<file path="src/rtl/pb_sw_conditioner.sv">
// -----------------------------------------------------------------------------
// pb_sw_conditioner
//
// Conditions the board's raw push-button and slide-switch pins before they
// reach the debugger core. Each of the 12 pins is passed through a two-flop
// synchronizer into the clk_i domain. It is then debounced by its own counter
// and produces a clean level plus one-cycle edge strobes.
//
// Ports:
//   clk_i         single clock, rising edge
//   rst_i         synchronous active-high reset
//   pb_i[3:0]     raw push-button pins (asynchronous)
//   sw_i[7:0]     raw slide-switch pins (asynchronous)
//   pb_level_o    debounced button levels, 1 = pressed
//   pb_press_o    one-cycle strobe per button on a 0->1 level change
//   pb_release_o  one-cycle strobe per button on a 1->0 level change
//   sw_level_o    debounced switch levels
//   sw_change_o   one-cycle strobe when any switch level changes
//
// Channel layout inside the block: bits [3:0] are buttons, bits [11:4] are
// switches.
// -----------------------------------------------------------------------------
module pb_sw_conditioner #(
    parameter int DEBOUNCE_CYCLES = 250000,
    parameter int CNT_W           = 18,
    parameter bit PB_ACTIVE_LOW   = 1'b0
) (
    input  logic       clk_i,
    input  logic       rst_i,
    input  logic [3:0] pb_i,
    input  logic [7:0] sw_i,
    output logic [3:0] pb_level_o,
    output logic [3:0] pb_press_o,
    output logic [3:0] pb_release_o,
    output logic [7:0] sw_level_o,
    output logic       sw_change_o
);

    localparam int               N_CH     = 12;
    localparam logic [CNT_W-1:0] CNT_LAST = CNT_W'(DEBOUNCE_CYCLES - 1);
    localparam logic [CNT_W-1:0] CNT_ONE  = CNT_W'(1);
    localparam logic [3:0]       PB_INV   = PB_ACTIVE_LOW ? 4'hF : 4'h0;

    logic [N_CH-1:0]  sync1;
    logic [N_CH-1:0]  sync2;
    logic [N_CH-1:0]  synced;
    logic [N_CH-1:0]  stable;
    logic [N_CH-1:0]  stable_nxt;
    logic [CNT_W-1:0] cnt     [N_CH];
    logic [CNT_W-1:0] cnt_nxt [N_CH];
    logic [3:0]       pb_press;
    logic [3:0]       pb_release;
    logic             sw_change;

    // Inversion sits after the second flop so the synchronizer itself only
    // ever sees raw pin values.
    assign synced = {sync2[11:4], sync2[3:0] ^ PB_INV};

    // Debounce decision. The counter tracks how many consecutive cycles the
    // synchronized value has disagreed with the stable value. It clears
    // whenever they agree, so any glitch shorter than DEBOUNCE_CYCLES is
    // forgotten. Clearing at CNT_LAST also means the counter can never wrap.
    always_comb begin
        stable_nxt = stable;
        for (int i = 0; i < N_CH; i++) begin
            cnt_nxt[i] = '0;
            if (synced[i] != stable[i]) begin
                if (cnt[i] == CNT_LAST) begin
                    stable_nxt[i] = synced[i];
                end else begin
                    cnt_nxt[i] = cnt[i] + CNT_ONE;
                end
            end
        end
    end

    always_ff @(posedge clk_i) begin
        if (rst_i) begin
            sync1      <= '0;
            sync2      <= '0;
            stable     <= '0;
            pb_press   <= '0;
            pb_release <= '0;
            sw_change  <= 1'b0;
            for (int i = 0; i < N_CH; i++) begin
                cnt[i] <= '0;
            end
        end else begin
            sync1  <= {sw_i, pb_i};
            sync2  <= sync1;
            stable <= stable_nxt;
            for (int i = 0; i < N_CH; i++) begin
                cnt[i] <= cnt_nxt[i];
            end
            // Strobes are computed from the next stable value. They
            // therefore land in the same cycle the level output first shows
            // the change.
            pb_press   <= stable_nxt[3:0] & ~stable[3:0];
            pb_release <= ~stable_nxt[3:0] & stable[3:0];
            sw_change  <= |(stable_nxt[11:4] ^ stable[11:4]);
        end
    end

    assign pb_level_o   = stable[3:0];
    assign sw_level_o   = stable[11:4];
    assign pb_press_o   = pb_press;
    assign pb_release_o = pb_release;
    assign sw_change_o  = sw_change;

endmodule

</file>
<file path="config.mk">
export PLATFORM = ihp-sg13g2
export DESIGN_NAME = pb_sw_conditioner
export DESIGN_NICKNAME = d
export VERILOG_FILES = /design/src/rtl/pb_sw_conditioner.sv
export SDC_FILE = /design/constraint.sdc
export NUM_CORES = 1
export LEC_CHECK = 0
export CAP_MARGIN = 10
export CORE_ASPECT_RATIO = 2
export CORE_MARGIN = 20
export CORE_UTILIZATION = 30
export DETAILED_ROUTE_END_ITERATION = 10
export DONT_BUFFER_PORTS = 1
export GPL_TIMING_DRIVEN = 0
export PLACE_DENSITY = 0.5
export SYNTH_ARGS = -nofsm -noshare
export SYNTH_HDL_FRONTEND = slang
export SYNTH_SLANG_ARGS = --single-unit
</file>
<file path="constraint.sdc">
create_clock -name clk_i -period 2.5 [get_ports clk_i]
set_clock_uncertainty 0.2 [all_clocks]
set_input_delay 0.375 -clock clk_i [delete_from_list [all_inputs] [get_ports clk_i]]
set_output_delay 0.375 -clock clk_i [all_outputs]
set_load 0.01 [all_outputs]
</file>
==> impl_metrics.yaml, run 1 <==
routing:
  drt_wl_total_mm: 34.7
  first_iter_violations: 292
  viasPerCell: 5.24
  drc_errors: 0
  dr_total_vias: 8465
  dr.pass1.iters: 4
  antenna_left: 0
  wl_per_cell_um: 21.5
final_layout:
  nNetsFinal: 1622
  n_antenna_cell: 0
  layoutNonFillerInstCount: 1614
  regArea_mm2: 0.0128
  postLayoutCoreUtil: 0.364
  drive_gt1_frac: 0.0564
  syn_to_final_growth_pct: 19.8
  multi_input_area_mm2: 0.00912
  final_area_mm2: 0.0273
  fill_cells: 4733
synthesis:
  synth_top_cell_area_share: 0.562
  synth.area.top_cells: "dfrbpq_1, xor2_1, nor2_1, xnor2_1, nand4_1"
  ys_warn_count: 1
  ys_seq_area_frac: 0.562
  synth-seq-cells: 261
  synth_ff_type: "dfrbpq_1"
  syn_inst: 1267
  ys_types: 30
  avgSynthCellArea_um2: 18.0
  syn_area_mm2: 0.0228
  synth_top_cell_by_area: "dfrbpq_1"
clocking:
  cts_setup_buffers: 0
  cts_max_path_buffers: 3
  h-tree-depth: 3
  cts_tree: "done"
  ctsResizeCount: 0
  cts_buffers: 42
  root_buffer: "buf_16"
  cts_sinks: 261
  path_clk_slew_ns: 0.02
  clkLatencyLatePin_ns: 0.27
global_route:
  antenna_found_initial: 0
  grt_pass1_wl_mm: 56.6
  grt_overflow_total: 0
  grt_max_degree: 9
  grt_pass1_vias: 8728
  track_usage: 0.0475
power_and_ir_drop:
  vdd_ir_drop_max_mv: 3.79
  total_power_mw: 10.0
  leakage_nw: 3090
  power_density_mw_per_mm2: 368
worst_hold_path:
  hold_depth: 1
  hp-class: "flop to flop"
  hp-start: "sync1[3]$_SDFF_PP0_"
  whs_endpoint: "sync2[3]$_SDFF_PP0_"
timing:
  slew_headroom: 0.830
  rsz0062_at_grt: "false"
  fin_crit_sh: 0.826
  setup_ws_ns: 0.436
  period_needed_ns: 2.06
  fmax_mhz: 484
  tns_ns: 0
  worstMarginPinSlew_ns: 0.426
  final-setup-viol-count: 0
  finalHoldViolCount: 0
  drv_fanout: 0
  slew_violations: 0
  hold_ws_ns: 0.0549
critical_path:
  r2r_end: "cnt[0][30]$_SDFF_PP0_"
  end_kind: "flop"
  crit_path_cell_trace: "buf_1, buf_1, buf_1, buf_1, nand3b_1, buf_2, buf_1, buf_2, buf_1, nor2_1"
  cp_max_fo: 8
  r2r_start: "cnt[0][18]$_SDFF_PP0_"
  worst_path_max_delay_cell: "buf_1"
  rrSetupSlack_ns: 0.53
  critPathRequiredTime_ns: 2.45
  cpPeakStageDelay_ns: 0.26
  cpLargestDelayFamily: "buffers and inverters"
  cp_common_cell: "buf_1"
  r2r_cells: 9
  cp.arrival_ns: 2.01
  setup.worst_path.class: "primary input to flop"
  cp_num_buf_inv: 8
  worst_setup_path_start_kind: "primary input"
job:
  cap_violations: 0
placed_design:
  dp_hpwl_mm: 26.2
  placed_cells: 1552
  place_area_mm2: 0.0248
  gp_congestion: 0.482
  io_buffer_count: 0
  place_ws_ns: 0.0530
floorplanning:
  start_util: 0.304
  core_mm2: 0.0750
  die_w_um: 235
  die_h_um: 429
  fp.dieArea_mm2: 0.101
  rows: 102
  io_pins: 35
  n_tap_cell: 0
outcome:
  status: "finished, final reports clean"
## final cells by class
cell class / instances / share of cell area
plain buffers: 80 / 0.0254
flip-flops and latches: 261 / 0.469
inverters: 27 / 0.00539
repair buffers: 37 / 0.0138
clock buffers: 50 / 0.0824
tie cells: 261 / 0.0695
multi-input cells: 898 / 0.335
## routing by layer
metal   track usage  vias up  routed length, µm
Metal5            0        -                  0
Metal4     0.000559        0                462
Metal3       0.0633       78              12700
Metal2        0.134     3576              21500
Metal1            -     4811                  -
## cell families after synthesis
kind of cell | share of synthesized area
flip-flops | 0.562
XOR/XNOR | 0.130
AO/OA/AOI/OAI | 0.0118
multiplexers | 0.00478
other | 0.000319
buffers and inverters | 0.0368
AND/OR/NAND/NOR | 0.255
## where the power goes
part | total (mW) | switching [mW] | internal [mW]
Sequential | 5.69 | 0.00712 | 5.68
Combinational | 0.128 | 0.0885 | 0.0390
Clock | 4.21 | 1.33 | 2.88
Total | 10.0 | 1.43 | 8.60
## placed cells by master (no fill, tap or decap), types with 6 or more instances in the layout
master	instances
dfrbpq_1	261
or2_1	9
and4_1	17
nand2_1	92
nand2b_1	27
buf_1	71
dlygate4sd3_1	12
xnor2_1	83
nor3_1	41
mux2_1	6
or3_1	8
tiehi	261
buf_2	30
nor4_1	21
nor2b_1	47
a21oi_1	19
nand3_1	61
nor2_1	238
o21ai_1	9
nand4_1	66
buf_16	49
and2_1	14
or4_1	6
inv_1	27
xor2_1	120
## worst max-delay path by stage
stage / start / to / slack, ns / depth (start not counted)
global route: rst_i / cnt[1][10]$_SDFF_PP0_ / 0.24 / 10
finish: rst_i / cnt[1][14]$_SDFF_PP0_ / 0.44 / 10
detailed placement: rst_i / cnt[1][14]$_SDFF_PP0_ / 0.05 / 10
floorplan: cnt[1][36]$_SDFF_PP0_ / cnt[1][52]$_SDFF_PP0_ / 1.11 / 6
CTS: rst_i / cnt[1][10]$_SDFF_PP0_ / 0.36 / 10
global placement: rst_i / pb_release_o[2]$_SDFF_PP0_ / 0.50 / 4
## cells in the mapped netlist (2+ instances only)
| library cell | count |
|---|---|
| and4_1 | 17 |
| buf_8 | 3 |
| nor4_1 | 21 |
| and3_1 | 5 |
| dfrbpq_1 | 261 |
| or4_1 | 6 |
| o21ai_1 | 9 |
| or2_1 | 9 |
| buf_1 | 46 |
| xnor2_1 | 83 |
| nor2_1 | 238 |
| nand2_1 | 92 |
| a21oi_1 | 19 |
| nand3_1 | 61 |
| nand2b_1 | 27 |
| and2_1 | 14 |
| nand4_1 | 66 |
| nand3b_1 | 2 |
| xor2_1 | 120 |
| buf_2 | 30 |
| or3_1 | 8 |
| nor2b_1 | 47 |
| inv_1 | 27 |
| nor4_2 | 5 |
| nor3_1 | 41 |
| mux2_1 | 6 |
## what timing repair did
action / 4_1_cts / 5_1_grt
endpoints found under the hold margin: 12 / 0
hold buffers: 12 / 0
endpoints found under the setup margin: 0 / 0
## sequential cells by signal, indices dropped and copies added (netlist names)
register	count
cnt	216
pb_press_o	4
pb_release_o	4
stable	12
sw_change_o	1
sync1	12
sync2	12
Note: power is estimated with default switching activity, not from simulation.
==> inputs of run 2 (changes only) <==
Settings changed: PLACE_DENSITY 0.5 to 0.51.
Clock period 2.5 ns to 1.8 ns, I/O delays scaled along.
==> run 2 against run 1 <==
Effect of this change: sequential share of layout area fell by 0.38 points; register-to-register slack got worse by 0.42 ns; flip-flop and latch count did not move; total power rose by 39%; critical path depth fell by 1; core utilization rose by 0.30 points; final area rose by 0.81%; worst hold slack improved by 0.00099 ns.
==> impl_metrics.yaml, run 2 (synthesized netlist as in run 1, its figures left out) <==
clocking:
  root_buffer: "buf_16"
  cts_tree: "done"
  clkLatencyLatePin_ns: 0.27
  h-tree-depth: 3
  path_clk_slew_ns: 0.02
  cts_buffers: 42
  cts_sinks: 261
  cts_max_path_buffers: 3
job:
  cap_violations: 0
critical_path:
  cp.arrival_ns: 1.64
  r2r_cells: 9
  worst_setup_path_start_kind: "flop"
  r2r_end: "cnt[0][17]$_SDFF_PP0_"
  end_kind: "flop"
  setup.worst_path.class: "flop to flop"
  cp_max_fo: 8
  rrSetupSlack_ns: 0.11
  r2r_start: "cnt[0][1]$_SDFF_PP0_"
  critPathRequiredTime_ns: 1.75
timing:
  final-setup-viol-count: 0
  period_needed_ns: 1.69
  slew_headroom: 0.827
  finalHoldViolCount: 0
  drv_fanout: 0
  fmax_mhz: 591
  hold_ws_ns: 0.0559
  worstMarginPinSlew_ns: 0.434
  slew_violations: 0
  fin_crit_sh: 0.939
final_layout:
  postLayoutCoreUtil: 0.367
  nNetsFinal: 1638
  largest_register: "cnt"
  layout_common_cells: "dfrbpq_1, tiehi, nor2_1, xor2_1, nand2_1"
  largest_register_ffs: 216
  drive_gt1_frac: 0.0699
  fill_cells: 4751
  n_antenna_cell: 0
  syn_to_final_growth_pct: 20.8
routing:
  drc_errors: 0
  viasPerCell: 5.26
  dr.pass1.iters: 4
  dr_total_vias: 8573
  first_iter_violations: 320
  antenna_left: 0
  drt_wl_total_mm: 34.9
  wl_per_cell_um: 21.4
power_and_ir_drop:
  power_density_mw_per_mm2: 507
  leakage_nw: 3080
  vdd_ir_drop_max_mv: 10.2
floorplanning:
  die_h_um: 429
  start_util: 0.304
  rows: 102
  fp.dieArea_mm2: 0.101
  io_pins: 35
  n_tap_cell: 0
  core_mm2: 0.0750
  die_w_um: 235
placed_design:
  dp_hpwl_mm: 26.3
  io_buffer_count: 0
  gp_congestion: 0.482
global_route:
  antenna_found_initial: 0
  grt_max_degree: 9
  grt_overflow_total: 0
  track_usage: 0.0470
  grt_pass1_vias: 8741
  grt_pass1_wl_mm: 56.1
worst_hold_path:
  whs_endpoint: "sync2[7]$_SDFF_PP0_"
  hp-start: "sync1[7]$_SDFF_PP0_"
  hp-class: "flop to flop"
  hold_depth: 1
outcome:
  status: "finished, final reports clean"
## run 2: cell types whose count changed in the layout (fill, tap and decap cells not counted), sizes merged
cell / before / now
buf: 155 / 170
dlygate4sd3: 12 / 13
## run 2: worst max path at each step
| stage | to | from | cells after the start |
|---|---|---|---|
| floorplan | cnt[1][52]$_SDFF_PP0_ | cnt[1][36]$_SDFF_PP0_ | 6 |
| global placement | sw_change_o$_SDFF_PP0_ | rst_i | 4 |
| detailed placement | cnt[1][11]$_SDFF_PP0_ | rst_i | 10 |
| CTS | cnt[0][17]$_SDFF_PP0_ | cnt[0][12]$_SDFF_PP0_ | 10 |
| global route | cnt[0][14]$_SDFF_PP0_ | cnt[0][1]$_SDFF_PP0_ | 9 |
| finish | cnt[0][17]$_SDFF_PP0_ | cnt[0][1]$_SDFF_PP0_ | 9 |
## run 2: stage by stage
step	instances	worst slack [ns]	cell area, µm²	total power, mW	TNS [ns]
CTS	1619	0.00486	27300	14.0	0
global route	1630	-0.0263	27500	14.3	-0.160
finish	1630	0.109	27500	13.9	0
global placement	1527	-0.0209	24600	8.11	-0.0322
detailed placement	1552	-0.554	24800	8.12	-21.97
floorplan	1527	0.407	24600	8.08	0
## run 2: where the power goes
group          switching, mW  internal, mW  total (mW)
Clock                   1.84          3.99        5.84
Sequential           0.00970          7.89        7.90
Combinational          0.124        0.0579       0.182
## run 2: routing by layer
layer / vias to the layer above / wire length, µm / GRT usage
Metal4: 0 / 325 / 0
Metal3: 68 / 12800 / 0.0626
Metal1: 4839 / - / -
Metal5: - / 0 / 0
Metal2: 3666 / 21800 / 0.133
## run 2: final cells by class
class | instances | area (µm²) | area share
multi-input combinational | 898 | 9170 | 0.334
timing repair buffer | 53 | 546 | 0.0199
clock buffer | 50 | 2250 | 0.0817
buffer | 80 | 693 | 0.0252
tie | 261 | 1890 | 0.0689
sequential | 261 | 12800 | 0.465
inverter | 27 | 147 | 0.00535
## run 2: critical path, cell delays in order, from the launching register on
cell and delay (ns):
dfrbpq_1 0.23, nand4_1 0.27, or3_1 0.22, buf_1 0.11, nand2_1 0.04, buf_2 0.08
buf_2 0.12, buf_2 0.12, buf_2 0.13, nor2_1 0.06
## run 2: timing repair
action	4_1_cts	5_1_grt
setup buffers	4	11
endpoints found under the setup margin	60	84
endpoints found under the hold margin	20	0
hold buffers	13	0
resized for setup	10	15
pin swaps	3	3
==> inputs of run 3 (changes only) <==
Settings changed: ABC_AREA from default to 1, PLACE_DENSITY 0.51 to 0.52, SKIP_CTS_REPAIR_TIMING from default to 1.
==> run 3 against run 2 <==
Effect of this change: the flow now finishes with violations (setup timing); highest routed layer unchanged; total power about the same; register-to-register slack worse by 0.23 ns; via count up 5.3%; critical path type unchanged.
==> impl_metrics.yaml, run 3 <==
outcome:
  status: "complete, but fails checks"
  violations: "setup timing"
final_layout:
  nNetsFinal: 1834
  multi_input_area_mm2: 0.00778
  largest_register_ffs: 216
  regArea_mm2: 0.0128
  largest_register: "cnt"
  layout_common_cells: "tiehi, dfrbpq_1, nor2_1, inv_1, buf_1"
  postLayoutCoreUtil: 0.395
  n_antenna_cell: 0
  layout_commonest_cell: "tiehi"
  drive_gt1_frac: 0.148
  syn_to_final_growth_pct: 29.7
  fill_cells: 4444
floorplanning:
  io_pins: 35
  die_h_um: 418
  core_mm2: 0.0706
  die_w_um: 229
  start_util: 0.304
  fp.dieArea_mm2: 0.0959
  n_tap_cell: 0
  rows: 99
routing:
  wl_metal4_um: 324
  top_layer_used: "Metal4"
  dr.pass1.iters: 4
  drc_errors: 0
  drt-metal2-wl_mm: 21.0
  viasPerCell: 4.95
  wl_per_cell_um: 18.4
  dr_total_vias: 9031
  wl_metal3_mm: 12.3
  first_iter_violations: 291
  drt_wl_total_mm: 33.6
  antenna_left: 0
worst_hold_path:
  hp-class: "primary input to flop"
  hp-start: "rst_i"
synthesis:
  yosysMostFrequentCell: "dfrbpq_1"
  avgSynthCellArea_um2: 16.4
  yosys-top-cells-count: "dfrbpq_1, nor2_1, inv_1"
  synth-seq-cells: 261
  ys_seq_area_frac: 0.595
  ys_types: 31
  synth.area.top_cells: "dfrbpq_1, nor3_1, nor2_1, inv_1, nand2_1"
  synth_ff_type: "dfrbpq_1"
  syn_area_mm2: 0.0215
  syn_inst: 1313
  synth_top_cell_area_share: 0.595
  synth_top_cell_by_area: "dfrbpq_1"
  ys_warn_count: 1
critical_path:
  r2r_start: "cnt[1][0]$_SDFF_PP0_"
  critPathRequiredTime_ns: 1.75
  cp_max_fo: 4
  end_kind: "flop"
  worst_setup_path_start_kind: "flop"
  cp.arrival_ns: 1.87
  crit_start: "cnt[1][0]$_SDFF_PP0_"
  setup.worst_path.class: "flop to flop"
timing:
  drv_fanout: 0
  slew_headroom: 0.910
  finalHoldViolCount: 0
  worstMarginPinSlew_ns: 0.225
  setup_ws_ns: -0.124
  period_needed_ns: 1.92
  fin_crit_sh: 1.07
  slew_violations: 0
  fmax_mhz: 520
  hold_ws_ns: 0.0219
  rsz0062_at_grt: "true"
  final-setup-viol-count: 19
power_and_ir_drop:
  netSwitchingFraction: 0.142
  p_clk_frac: 0.420
  power_density_mw_per_mm2: 500
  p_int_mw: 11.9
  power_frac_seq: 0.568
  vdd_ir_drop_max_mv: 7.47
  p_comb_frac: 0.012
  switchingPower_mw: 1.98
  leakage_nw: 2790
clocking:
  root_buffer: "buf_16"
  clkLatencyLatePin_ns: 0.27
  cts_sinks: 261
  cts_buffers: 42
  cts_tree: "done"
  cts_max_path_buffers: 3
  path_clk_slew_ns: 0.02
  h-tree-depth: 3
global_route:
  track_usage: 0.0437
  antenna_found_initial: 0
  grt_pass1_vias: 8360
  grt_pass1_wl_mm: 50.4
  grt_max_degree: 11
  grt_overflow_total: 0
placed_design:
  place_ws_ns: -0.298
  gp_congestion: 0.484
  dp_hpwl_mm: 23.6
  io_buffer_count: 0
job:
  cap_violations: 0
==> run 3: changes by cell type after synthesis, moves of 15 or more <==
cell / before / now
inv_1: 27 / 207
nor3_1: 41 / 199
xor2_1: 120 / 11
xnor2_1: 83 / 5
nand4_1: 66 / 30
nand3_1: 61 / 29
buf_2: 30 / 0
buf_1: 46 / 23
nor3_2: 1 / 24
nor2b_2: 0 / 21
and4_1: 17 / 0
nand2b_1: 27 / 10
nand2_2: 0 / 15
nor2b_1: 47 / 32
==> run 3: cell type report <==
class,count,area share
Buffer,23,0.00658
Clock buffer,50,0.0807
Inverter,210,0.0420
Multi-Input combinational cell,816,0.279
Sequential cell,261,0.460
Tie cell,261,0.0680
Timing Repair Buffer,205,0.0630
==> run 3: critical path, stage by stage (launching register included) <==
cell and delay (ns):
dfrbpq_2 0.20, nand3_1 0.14, nor3_2 0.19, nand4_1 0.15, buf_2 0.11, nor3_2 0.13, nand4_1 0.12, buf_2 0.12
nor3_2 0.14, nand3_1 0.16, nand2b_2 0.05, nor2b_2 0.09
==> run 3: worst paths after layout <==
check,slack [ns],end,cells past startpoint
max,-0.12,cnt[1][17]$_SDFF_PP0_,11
min,0.02,cnt[1][57]$_SDFF_PP0_,3
max reg2reg,-0.12,cnt[1][17]$_SDFF_PP0_,11
min reg2reg,0.06,sync2[10]$_SDFF_PP0_,1
==> run 3: cell families after synthesis <==
kind of cell,after synthesis,synth area share
AO/OA/AOI/OAI,50,0.0220
flip-flops,261,0.595
XOR/XNOR,16,0.0108
other,1,0.000338
buffers and inverters,235,0.0626
AND/OR/NAND/NOR,750,0.309
==> run 3: through the flow <==
step                      TNS [ns]  instances  instance area [µm²]  total power, mW
after detailed placement    -15.78       1597                23500             8.10
after CTS                   -11.46       1647                25800             14.0
after floorplan                  0       1573                23400             8.07
after global routing         -6.85       1826                27900             14.3
final                        -1.05       1826                27900             13.9
after global placement       -4.07       1573                23400             8.10
==> run 3: metal layers <==
layer,vias to the layer above,GRT usage
Metal1,5217,-
Metal2,3730,0.118
Metal3,84,0.0620
Metal4,0,0
Metal5,-,0
==> run 3: power by group through the flow <==
stage / clock network, mW / logic [mW] / registers, mW
2_1_floorplan: 0 / 0.109 / 7.96
5_1_grt: 6.19 / 0.197 / 7.90
6_report: 5.85 / 0.169 / 7.91
4_1_cts: 5.97 / 0.139 / 7.90
3_5_place_dp: 0 / 0.139 / 7.97
3_3_place_gp: 0 / 0.130 / 7.97
